[config.mk]
export PLATFORM = ihp-sg13g2
export DESIGN_NAME = dmem_access_ctrl
export DESIGN_NICKNAME = d
export VERILOG_FILES = /design/src/rtl/dmem_access_ctrl.sv
export SDC_FILE = /design/constraint.sdc
export NUM_CORES = 1
export LEC_CHECK = 0
export ABC_CLOCK_PERIOD_IN_PS = 1000
export BUFFER_PORTS_ARGS = -buffer_cell sg13g2_buf_2
export CORE_AREA = 18 18 129 132
export DETAILED_ROUTE_END_ITERATION = 7
export DIE_AREA = 0 0 147 150
export GPL_ROUTABILITY_DRIVEN = 1
export GPL_TIMING_DRIVEN = 0
export PLACE_DENSITY = 0.76
export SKIP_LAST_GASP = 1
export SYNTH_ARGS = -nofsm -noshare
export SYNTH_HDL_FRONTEND = slang
export SYNTH_SLANG_ARGS = --single-unit
[constraint.sdc]
create_clock -name clk -period 1 [get_ports clk]
set_input_delay 0.2 -clock clk [delete_from_list [all_inputs] [get_ports clk]]
set_output_delay 0.2 -clock clk [all_outputs]
set_load 0.02 [all_outputs]
[src/rtl/dmem_access_ctrl.sv]
//==============================================================================
// Module      : dmem_access_ctrl
// Description : Sequencer between the MEM stage and data_mem. Aligned accesses
//               pass through; misaligned ones use full-line read-modify-write,
//               and line-crossing ones are split over two cycles.
//               Optional feature macro: DMEM_MISALIGN_SPLIT_EN
// Revision    : 1.0 - initial release
//==============================================================================
`default_nettype none

`ifndef DMEM_MEMTYPE_DEFS
`define DMEM_MEMTYPE_DEFS
`define MemTypeBusBits 2:0
`define DataBusBits    63:0
`define MemTypeB       3'd1
`define MemTypeH       3'd2
`define MemTypeW       3'd3
`define MemTypeD       3'd4
`define MemTypeBU      3'd5
`define MemTypeHU      3'd6
`define MemTypeWU      3'd7
`endif

module dmem_access_ctrl #(
    parameter int MEM_LINES = 2048
) (
    input  logic                   clk,
    input  logic                   rst,
    input  logic                   req_valid,
    input  logic                   req_we,
    input  logic [`MemTypeBusBits] req_memType,
    input  logic [`DataBusBits]    req_addr,
    input  logic [`DataBusBits]    req_wd,
    output logic                   req_ready,
    output logic [`DataBusBits]    rsp_rd,
    output logic                   misalign_err,
    output logic [31:0]            split_cnt,
    output logic                   mem_we,
    output logic [`MemTypeBusBits] mem_memType,
    output logic [`DataBusBits]    mem_addr,
    output logic [`DataBusBits]    mem_wd,
    input  logic [`DataBusBits]    mem_rd
);

    localparam int c_line_w = $clog2(MEM_LINES);
`ifdef DMEM_MISALIGN_SPLIT_EN
    localparam bit c_split_en = 1'b1;
`else
    localparam bit c_split_en = 1'b0;
`endif

    typedef enum logic [0:0] {S_IDLE = 1'b0, S_SECOND = 1'b1} state_t;

    state_t                r_state;
    logic [2:0]            r_type;
    logic [2:0]            r_off;
    logic [c_line_w-1:0]   r_line;
    logic [63:0]           r_wd;
    logic                  r_we;
    logic [63:0]           r_lo_line;
    logic [31:0]           r_split_cnt;

    function automatic logic [3:0] f_size(input logic [2:0] t);
        case (t)
            `MemTypeB, `MemTypeBU: f_size = 4'd1;
            `MemTypeH, `MemTypeHU: f_size = 4'd2;
            `MemTypeW, `MemTypeWU: f_size = 4'd4;
            `MemTypeD:             f_size = 4'd8;
            default:               f_size = 4'd0;
        endcase
    endfunction

    function automatic logic [63:0] f_mask(input logic [3:0] sz);
        case (sz)
            4'd1:    f_mask = 64'h0000_0000_0000_00FF;
            4'd2:    f_mask = 64'h0000_0000_0000_FFFF;
            4'd4:    f_mask = 64'h0000_0000_FFFF_FFFF;
            4'd8:    f_mask = '1;
            default: f_mask = '0;
        endcase
    endfunction

    function automatic logic [63:0] f_extract(input logic [63:0] v, input logic [2:0] t);
        case (t)
            `MemTypeB:  f_extract = {{56{v[7]}},  v[7:0]};
            `MemTypeH:  f_extract = {{48{v[15]}}, v[15:0]};
            `MemTypeW:  f_extract = {{32{v[31]}}, v[31:0]};
            `MemTypeBU: f_extract = {56'd0, v[7:0]};
            `MemTypeHU: f_extract = {48'd0, v[15:0]};
            `MemTypeWU: f_extract = {32'd0, v[31:0]};
            `MemTypeD:  f_extract = v;
            default:    f_extract = '0;
        endcase
    endfunction

    // In SECOND every decode comes from the latched request, never from req_*.
    logic                w_second;
    logic [2:0]          w_type;
    logic [2:0]          w_off;
    logic [c_line_w-1:0] w_line;
    logic [c_line_w-1:0] w_line_sel;
    logic [63:0]         w_wd;
    logic [3:0]          w_size;
    logic                w_known;
    logic                w_mis;
    logic                w_cross;
    logic [5:0]          w_shamt;
    logic [127:0]        w_mask128;
    logic [127:0]        w_data128;
    logic [127:0]        w_rd128;
    logic [63:0]         w_half_mask;
    logic [63:0]         w_half_data;
    logic [63:0]         w_merge;
    logic [63:0]         w_load;
    logic [63:0]         w_line_base;
    logic                w_go_split;

    assign w_second    = (r_state == S_SECOND);
    assign w_type      = w_second ? r_type : req_memType;
    assign w_off       = w_second ? r_off  : req_addr[2:0];
    assign w_line      = w_second ? r_line : req_addr[3 +: c_line_w];
    assign w_wd        = w_second ? r_wd   : req_wd;
    assign w_size      = f_size(w_type);
    assign w_known     = (w_size != 4'd0);
    assign w_mis       = w_known && (({1'b0, w_off} & (w_size - 4'd1)) != 4'd0);
    assign w_cross     = w_known && (({1'b0, w_off} + w_size) > 4'd8);
    assign w_shamt     = {w_off, 3'b000};
    assign w_mask128   = {64'd0, f_mask(w_size)} << w_shamt;
    assign w_data128   = {64'd0, w_wd} << w_shamt;
    assign w_rd128     = w_second ? {mem_rd, r_lo_line} : {64'd0, mem_rd};
    assign w_half_mask = w_second ? w_mask128[127:64] : w_mask128[63:0];
    assign w_half_data = w_second ? w_data128[127:64] : w_data128[63:0];
    assign w_merge     = (mem_rd & ~w_half_mask) | (w_half_data & w_half_mask);
    assign w_load      = f_extract(64'(w_rd128 >> w_shamt), w_type);
    assign w_line_sel  = !w_second ? w_line :
                         (w_line == c_line_w'(MEM_LINES - 1)) ? '0 : w_line + c_line_w'(1);

    always_comb begin
        w_line_base = '0;
        w_line_base[3 +: c_line_w] = w_line_sel;
    end

    always_comb begin
        req_ready    = 1'b1;
        mem_we       = 1'b0;
        mem_memType  = req_memType;
        mem_addr     = req_addr;
        mem_wd       = req_wd;
        rsp_rd       = '0;
        misalign_err = 1'b0;
        w_go_split   = 1'b0;
        if (rst) begin
            req_ready = 1'b1;
        end else if (w_second) begin
            mem_memType = `MemTypeD;
            mem_addr    = w_line_base;
            mem_we      = r_we;
            mem_wd      = w_merge;
            rsp_rd      = r_we ? 64'd0 : w_load;
        end else if (req_valid && w_known) begin
            if (!w_mis) begin
                mem_we = req_we;
                rsp_rd = mem_rd;
            end else if (!c_split_en) begin
                misalign_err = 1'b1;
            end else begin
                mem_memType = `MemTypeD;
                mem_addr    = w_line_base;
                mem_we      = req_we;
                mem_wd      = w_merge;
                if (w_cross) begin
                    req_ready  = 1'b0;
                    w_go_split = 1'b1;
                end else begin
                    rsp_rd = req_we ? 64'd0 : w_load;
                end
            end
        end
    end

    always_ff @(posedge clk or posedge rst) begin
        if (rst) begin
            r_state     <= S_IDLE;
            r_type      <= '0;
            r_off       <= '0;
            r_line      <= '0;
            r_wd        <= '0;
            r_we        <= 1'b0;
            r_lo_line   <= '0;
            r_split_cnt <= '0;
        end else begin
            case (r_state)
                S_IDLE: begin
                    if (w_go_split) begin
                        r_state   <= S_SECOND;
                        r_type    <= req_memType;
                        r_off     <= req_addr[2:0];
                        r_line    <= req_addr[3 +: c_line_w];
                        r_wd      <= req_wd;
                        r_we      <= req_we;
                        r_lo_line <= mem_rd;
                    end
                end
                S_SECOND: begin
                    r_state     <= S_IDLE;
                    r_split_cnt <= r_split_cnt + 32'd1;
                end
                default: r_state <= S_IDLE;
            endcase
        end
    end

    assign split_cnt = r_split_cnt;

endmodule

`default_nettype wire
==> metrics.txt, run 1 <==
Peak VDD IR 0.00266 V; YS warnings 1; synthesized cell area 0.00278 mm^2; Avg WL per Cell 29.2 um; via/cell ratio 4.47; Comb. pwr 0.00141 W; Worst Path Arrival 1.04 ns; antenna cell count 0; failing checks negative setup slack; WL Metal3 8.26 mm; placed cell count 666; Gate power share 100.0%; Static Leak 387 nW; initial antenna violation count 0; Seq group 0 W; Leading power group combinational logic; Port Buffer Count 270; P_int 0.000737 W; Switch Pwr 0.000676 W; Remaining Overflow, GRT 0; Layout Area Growth over Synthesis 167%; sequential cells 0; Rel. slew slack 94.9%; sequential fraction of the synthesis area 0%; Hold WS 0.538 ns; drt pass-1 iters 4; share of cells above drive strength 1 53.3%; post-synthesis cell type count 15; commonest non-fill, non-tap cell in the layout buf_2; Tap Count 0; fin crit period 1.24 ns; status finished with violations; Routed WL 19.7 mm; CP Launch Type input pin; FF+latch area 0 um^2; Placement Rows 29; Die Y-Extent 150 um; RSZ-0062 raised after global routing yes; vias in the first global route 3163; worst hold path class input pin to primary output; GR Util All Layers 11.0%; die width 147 um; Crit Path Max Fanout 8; Slew @ Worst Pin 0.128 ns; max-fanout violation count 0; maxcap violations 0; Seq pwr share 0%; I/O Pins 429; CLK BUF 0; kind of critical path input pin to primary output; nets@finish 878; wl on Metal2 11.2 mm; pin count of the biggest net entering global routing 9; DRC 0; Setup Viol. Count Final 66; Fillers 657; Worst EP required 0.80 ns; Final ANT Viol Nets 0; endpoint type of the worst setup path primary output; global-route wire length before repair 26.9 mm; Core ar. 0.0121 mm^2; die area 0.0221 mm^2; Post-Syn Instances 337; WL Metal4 282 um; Total Power 0.00141 W; Slew Limit Fails 0; Mapped Avg Cell Area 8.25 um^2; Hold Violations, Final 0; most frequent cells in the layout buf_2, buf_1, nand3_1; Power Dens Cells 190 mW/mm^2; DR vias 3026; post-route setup slack -0.242 ns; highest clock rate 805 MHz; Switching Share 47.8%; Initial DRC Count 90; starting density of the core 23.0%; dpl ws -0.687 ns; final cycle utilization of the critical path 124%; detailed placement HPWL 17.1 mm; final cell count without fillers 677; Final GP Congestion 0.669; Hold Path Depth 2
[worst max-delay path, cell delays in order]
cell and delay [ns]:
buf_16 0.06, nor2b_1 0.07, a221oi_1 0.14, buf_2 0.12, buf_8 0.08, buf_16 0.07, buf_16 0.07, buf_16 0.07
a21oi_2 0.07, buf_8 0.09
[logic make-up after synthesis]
| logic type | Yosys count | share of synthesized area [%] |
|---|---|---|
| buf+inv | 196 | 53.8 |
| other cells | 2 | 0.522 |
| compound gates | 67 | 22.0 |
| simple gates | 72 | 23.7 |
[synthesized netlist by cell type]
| master | instances | share of area, % |
|---|---|---|
| a221oi_1 | 1 | 0.52 |
| a21oi_1 | 65 | 21 |
| buf_1 | 172 | 45 |
| buf_4 | 4 | 2.1 |
| tiehi | 1 | 0.26 |
| nand3_1 | 65 | 21 |
| inv_1 | 2 | 0.39 |
| buf_8 | 1 | 0.85 |
| tielo | 1 | 0.26 |
| nor2_1 | 2 | 0.52 |
| or3_1 | 1 | 0.46 |
| o21ai_1 | 1 | 0.33 |
| and4_1 | 1 | 0.52 |
| buf_2 | 17 | 5.5 |
| nor2b_1 | 3 | 0.98 |
[routing by layer]
layer	global-route usage, %	vias up	share of wire [%]
Metal1	-	1606	-
Metal2	29.0	1353	57
Metal3	16.4	67	42
Metal4	0.172	0	1.4
Metal5	0	-	0
[final timing paths]
check	start	to	slack, ns
min	req_addr[12]	mem_addr[12]	0.54
max	req_memType[0]	rsp_rd[33]	-0.24
[metrics by stage]
| step | util [%] | setup TNS (ns) | cell area [um^2] |
|---|---|---|---|
| after floorplan | - | -1.25 | 3010 |
| after CTS | 60.0 | -14.04 | 7260 |
| after detailed placement | 46.8 | -32.20 | 5660 |
| after global placement | 45.1 | -15.58 | 5460 |
| final | 61.3 | -13.71 | 7420 |
| after global routing | 61.3 | -18.02 | 7420 |
[cell type report]
| class | count | area, um^2 | area share, % |
|---|---|---|---|
| inverters | 2 | 10.9 | 0.147 |
| plain buffers | 193 | 1810 | 24.4 |
| repair buffers | 310 | 3910 | 52.7 |
| multi-input cells | 139 | 1450 | 19.5 |
| tie cells | 33 | 240 | 3.23 |
[what timing repair did]
item / in CTS / in global routing
setup buffers: 9 / 3
gates resized for setup: 172 / 15
pin swaps: 46 / 6
hold buffers: 0 / 0
endpoints found under the hold margin: 0 / 0
setup endpoints to repair: 66 / 66
[power groups by stage]
stage	sequential, W	combinational (W)	clock [W]
after floorplan	0	0.000571	0
after global placement	0	0.000973	0
after detailed placement	0	0.00102	0
after CTS	0	0.00136	0
after global routing	0	0.00149	0
Note: power is estimated with default switching activity, not from simulation.
==> run 2, diff against run 1 <==
--- a/config.mk
+++ b/config.mk
@@ -13,6 +13,7 @@
 export GPL_ROUTABILITY_DRIVEN = 1
 export GPL_TIMING_DRIVEN = 0
 export PLACE_DENSITY = 0.76
+export RECOVER_POWER = 100
 export SKIP_LAST_GASP = 1
 export SYNTH_ARGS = -nofsm -noshare
 export SYNTH_HDL_FRONTEND = slang
==> run 2 against run 1 <==
  * The run still ends with negative setup slack unresolved
  * First-iteration DRC count is 6.7% higher
  * Setup slack hardly changed
  * Via count hardly changed
  * Global-route usage stayed put
  * Final area is 3.2% lower
  * Power is 3.9% lower
  * Critical path depth stayed put
  * Routed wire length is 0.27% lower
  * Clock-buffer cell count stayed put
  * Non-clock buffer count stayed put
  * Cell count stayed put
  * Worst hold slack better by 0.015 ns
  * Largest cell class unchanged
  * Largest power group unchanged
==> metrics.txt, run 2 (same netlist as run 1, synthesis figures left out) <==
status finished with violations; failing checks negative setup slack; Power Dens Cells 189 mW/mm^2; Routed WL 19.7 mm; most frequent cells in the layout buf_1, buf_2, nand3_1; drt pass-1 iters 4; DR vias 3024; Switching Share 49.5%; pin count of the biggest net entering global routing 9; via/cell ratio 4.47; Remaining Overflow, GRT 0; endpoint type of the worst setup path primary output; Worst Setup SP req_memType[0]; share of cells above drive strength 1 34.0%; die width 147 um; maxcap violations 0; final instance area 0.00718 mm^2; starting density of the core 23.0%; Crit Path Max Fanout 8; commonest non-fill, non-tap cell in the layout buf_1; dpl cell area 0.00566 mm^2; Final GP Congestion 0.669; I/O Pins 429; Seq group 0 W; Leading power group combinational logic; Comb. pwr 0.00136 W; WL Metal4 275 um; fin crit period 1.24 ns; Layout Area Growth over Synthesis 158%; Port Buffer Count 270; Tap Count 0; Worst Path Arrival 1.04 ns; # hold bufs at CTS 0; Hold Violations, Final 0; CP Launch Type input pin; highest clock rate 805 MHz; post-route setup slack -0.242 ns; Hold WS 0.553 ns; kind of critical path input pin to primary output; Rel. slew slack 94.9%; max-fanout violation count 0; initial antenna violation count 0; Gate power share 100.0%; global-route wire length before repair 26.9 mm; Slew Limit Fails 0; Switch Pwr 0.000673 W; FF+latch area 0 um^2; Die Y-Extent 150 um; utilization after layout 59.4%; CLK BUF 0; detailed placement HPWL 17.1 mm; worst hold path class input pin to primary output; nets@finish 878; DRC 0; Worst EP required 0.80 ns; P_int 0.000684 W; GR Util All Layers 11.0%; Static Leak 383 nW; wl on Metal2 11.1 mm; final cycle utilization of the critical path 124%; Hold Path Depth 2; Setup Viol. Count Final 66; Placement Rows 29; Slew @ Worst Pin 0.128 ns; RSZ-0062 raised after global routing yes; Seq pwr share 0%; Final ANT Viol Nets 0; die area 0.0221 mm^2; Fillers 739; WL Metal3 8.34 mm; Avg WL per Cell 29.1 um; Initial DRC Count 96; Core ar. 0.0121 mm^2; antenna cell count 0; vias in the first global route 3163; sequential cells 0; Peak VDD IR 0.00278 V; critical path capture point rsp_rd[36]
run 2: layout make-up:
cell class                      count  area, um^2  area share [%]
Tie cell                           33         240            3.33
Timing Repair Buffer              310        3670            51.1
Buffer                            193        1810            25.2
Multi-Input combinational cell    139        1450            20.2
Inverter                            2        10.9           0.152
run 2: how the worst min path moves through the flow:
stage / start / end
after floorplan: req_addr[0] / mem_addr[0]
after global placement: req_addr[41] / mem_addr[41]
after detailed placement: req_addr[37] / mem_addr[37]
after CTS: req_addr[37] / mem_addr[37]
after global routing: req_addr[12] / mem_addr[12]
final: req_wd[13] / mem_wd[13]
run 2: per-stage QoR:
stage                     power [W]  setup TNS, ns  std cells  setup slack, ns
final                       0.00136         -13.62        677           -0.242
after floorplan            0.000571          -1.25        368          -0.0312
after global placement     0.000973         -15.58        638           -0.312
after detailed placement    0.00102         -32.20        666           -0.687
after CTS                   0.00136         -14.04        674           -0.240
after global routing        0.00144         -18.02        677           -0.307
run 2: metal layers:
layer / share of wire (%) / vias up / GRT usage (%)
Metal4: 1.4 / 0 / 0.172
Metal1: - / 1605 / -
Metal2: 56 / 1370 / 29.0
Metal5: 0 / - / 0
Metal3: 42 / 49 / 16.4
run 2: critical path: stages:
cell	delay, ns
buf_16	0.06
nor2b_1	0.06
a221oi_1	0.14
buf_2	0.12
buf_8	0.08
buf_16	0.07
buf_16	0.07
buf_16	0.07
a21oi_2	0.07
buf_8	0.09
run 2: timing repair:
action,4_1_cts,5_1_grt
setup buffers,9,3
pin swaps,46,6
gates resized for setup,172,15
cloned,0,0
endpoints found under the setup margin,66,66
run 2: power by group through the flow:
| stage | logic [W] | clock network (W) | registers [W] |
|---|---|---|---|
| global placement | 0.000973 | 0 | 0 |
| global route | 0.00144 | 0 | 0 |
| detailed placement | 0.00102 | 0 | 0 |
| CTS | 0.00136 | 0 | 0 |
| floorplan | 0.000571 | 0 | 0 |
==> run 3, diff against run 2 <==
--- a/config.mk
+++ b/config.mk
@@ -7,6 +7,7 @@
 export LEC_CHECK = 0
 export ABC_CLOCK_PERIOD_IN_PS = 1000
 export BUFFER_PORTS_ARGS = -buffer_cell sg13g2_buf_2
+export CAP_MARGIN = 25
 export CORE_AREA = 18 18 129 132
 export DETAILED_ROUTE_END_ITERATION = 7
 export DIE_AREA = 0 0 147 150
==> constraint.sdc (replaced) <==
create_clock -name clk -period 1 [get_ports clk]
set_input_delay 0.2 -clock clk [delete_from_list [all_inputs] [get_ports clk]]
set_output_delay 0.2 -clock clk [all_outputs]
set_load 0.1 [all_outputs]
==> run 3 against run 2 <==
  * The run still ends with negative setup slack unresolved
  * Maximum frequency decreased by 2.9%
  * Power rose by 110%
  * Final area up 15%
  * Die area unchanged
  * First-iteration DRC count up 61%
  * Combinational power rose by 110%
  * Global-route usage is 1.1 points higher
  * Sequential share of layout area unchanged
  * Cell count increased by 1.2%
  * Non-clock buffer count up 8
  * Core utilization increased by 8.8 points
  * Highest routed layer unchanged
==> metrics.txt, run 3 (same netlist as run 1, synthesis figures left out) <==
status finished with violations; failing checks negative setup slack; most frequent cells in the layout buf_1, buf_8, buf_2; detailed placement HPWL 18.1 mm; crit-path most repeated cell buf_16; final cycle utilization of the critical path 128%; RSZ-0062 raised after global routing yes; Switch Pwr 0.00194 W; Comb. pwr 0.00279 W; Final ANT Viol Nets 0; Worst Setup SP req_memType[0]; Hold WS 0.635 ns; share of cells above drive strength 1 39.6%; drt pass-1 iters 4; Layout Area Growth over Synthesis 196%; Peak VDD IR 0.00503 V; Crit Path Max Fanout 5; DRC 0; endpoint type of the worst setup path primary output; Final GP Congestion 0.658; starting density of the core 23.0%; Rel. slew slack 81.9%; Avg WL per Cell 31.3 um; nets@finish 886; FF+latch area 0 um^2; Hold Violations, Final 0; maxcap violations 0; fin crit period 1.28 ns; Leading power group combinational logic; final cell count without fillers 685; chain of cells forming the critical path buf_16 -> nor2b_1 -> a221oi_1 -> buf_2 -> buf_16 -> buf_16 -> buf_1 -> buf_8 -> a21oi_2 -> buf_8; Die Y-Extent 150 um; Placement Rows 29; Total Power 0.00279 W; Core ar. 0.0121 mm^2; Fillers 658; CLK BUF 0; Slew @ Worst Pin 0.453 ns; vias in the first global route 3150; Setup TNS -15.33 ns; Worst EP required 0.80 ns; highest clock rate 782 MHz; initial antenna violation count 0; Power Dens Cells 338 mW/mm^2; commonest non-fill, non-tap cell in the layout buf_1; Slew Limit Fails 0; Port Buffer Count 270; Routed WL 21.4 mm; Seq group 0 W; Static Leak 352 nW; slowest stage delay, CP 0.13 ns; Switching Share 69.6%; I/O Pins 429; post-route setup slack -0.280 ns; antenna cell count 0; placed cell count 666; # hold bufs at CTS 0; sequential cells 0; Worst Path Arrival 1.08 ns; Remaining Overflow, GRT 0; global-route wire length before repair 29.0 mm; pin count of the biggest net entering global routing 9; worst hold path class input pin to primary output; DR vias 3187; Gate power share 100.0%; via/cell ratio 4.65; P_int 0.000848 W; slowest cell on the critical path buf_2; critical path capture point rsp_rd[38]; max-fanout violation count 0; Hold Path Depth 4; die area 0.0221 mm^2; CP Launch Type input pin; kind of critical path input pin to primary output; Tap Count 0; Seq pwr share 0%; Initial DRC Count 155; Setup Viol. Count Final 66; GR Util All Layers 12.0%; die width 147 um
-- run 3: worst min path at each step --
stage	from	to	slack, ns
after global placement	req_wd[34]	mem_wd[34]	0.64
after CTS	mem_rd[45]	rsp_rd[45]	0.64
after global routing	mem_rd[62]	rsp_rd[62]	0.65
final	mem_rd[52]	rsp_rd[52]	0.64
after detailed placement	req_wd[4]	mem_wd[4]	0.64
after floorplan	req_we	mem_we	0.57
-- run 3: power groups by stage --
stage / combinational, W / clock (W) / sequential [W]
floorplan: 0.00192 / 0 / 0
global placement: 0.00233 / 0 / 0
detailed placement: 0.00238 / 0 / 0
CTS: 0.00276 / 0 / 0
global route: 0.00287 / 0 / 0
-- run 3: critical path, delay by kind of cell --
| family | cells | cell delay [ns] |
|---|---|---|
| AOI/OAI and AO/OA | 2 | 0.18 |
| buffers and inverters | 7 | 0.61 |
| and+or+nand+nor | 1 | 0.07 |
-- run 3: area by class of cell --
class	instances	area [um^2]	share of cell area [%]
tie cells	33	240	2.90
multi-input cells	139	1630	19.8
repair buffers	319	4480	54.3
plain buffers	192	1880	22.8
inverters	2	12.7	0.154
-- run 3: per-layer routing --
metal	GRT usage, %	wire (um)	up-vias
Metal1	-	-	1624
Metal2	32.4	12100	1489
Metal3	17.6	8980	74
Metal4	0.172	379	0
Metal5	0	0	-
-- run 3: timing repair --
item / CTS / global route
setup endpoints to repair: 66 / 66
pin swaps: 28 / 15
gates resized for setup: 230 / 17
setup buffers: 10 / 11
-- run 3: metrics by stage --
stage / instance area [um^2] / utilization (%) / worst slack, ns
final: 8240 / 68.1 / -0.280
after global routing: 8240 / 68.1 / -0.332
after CTS: 8180 / 67.6 / -0.292
after detailed placement: 6330 / 52.3 / -0.957
after global placement: 6130 / 50.7 / -0.365
after floorplan: 3680 / - / -0.163
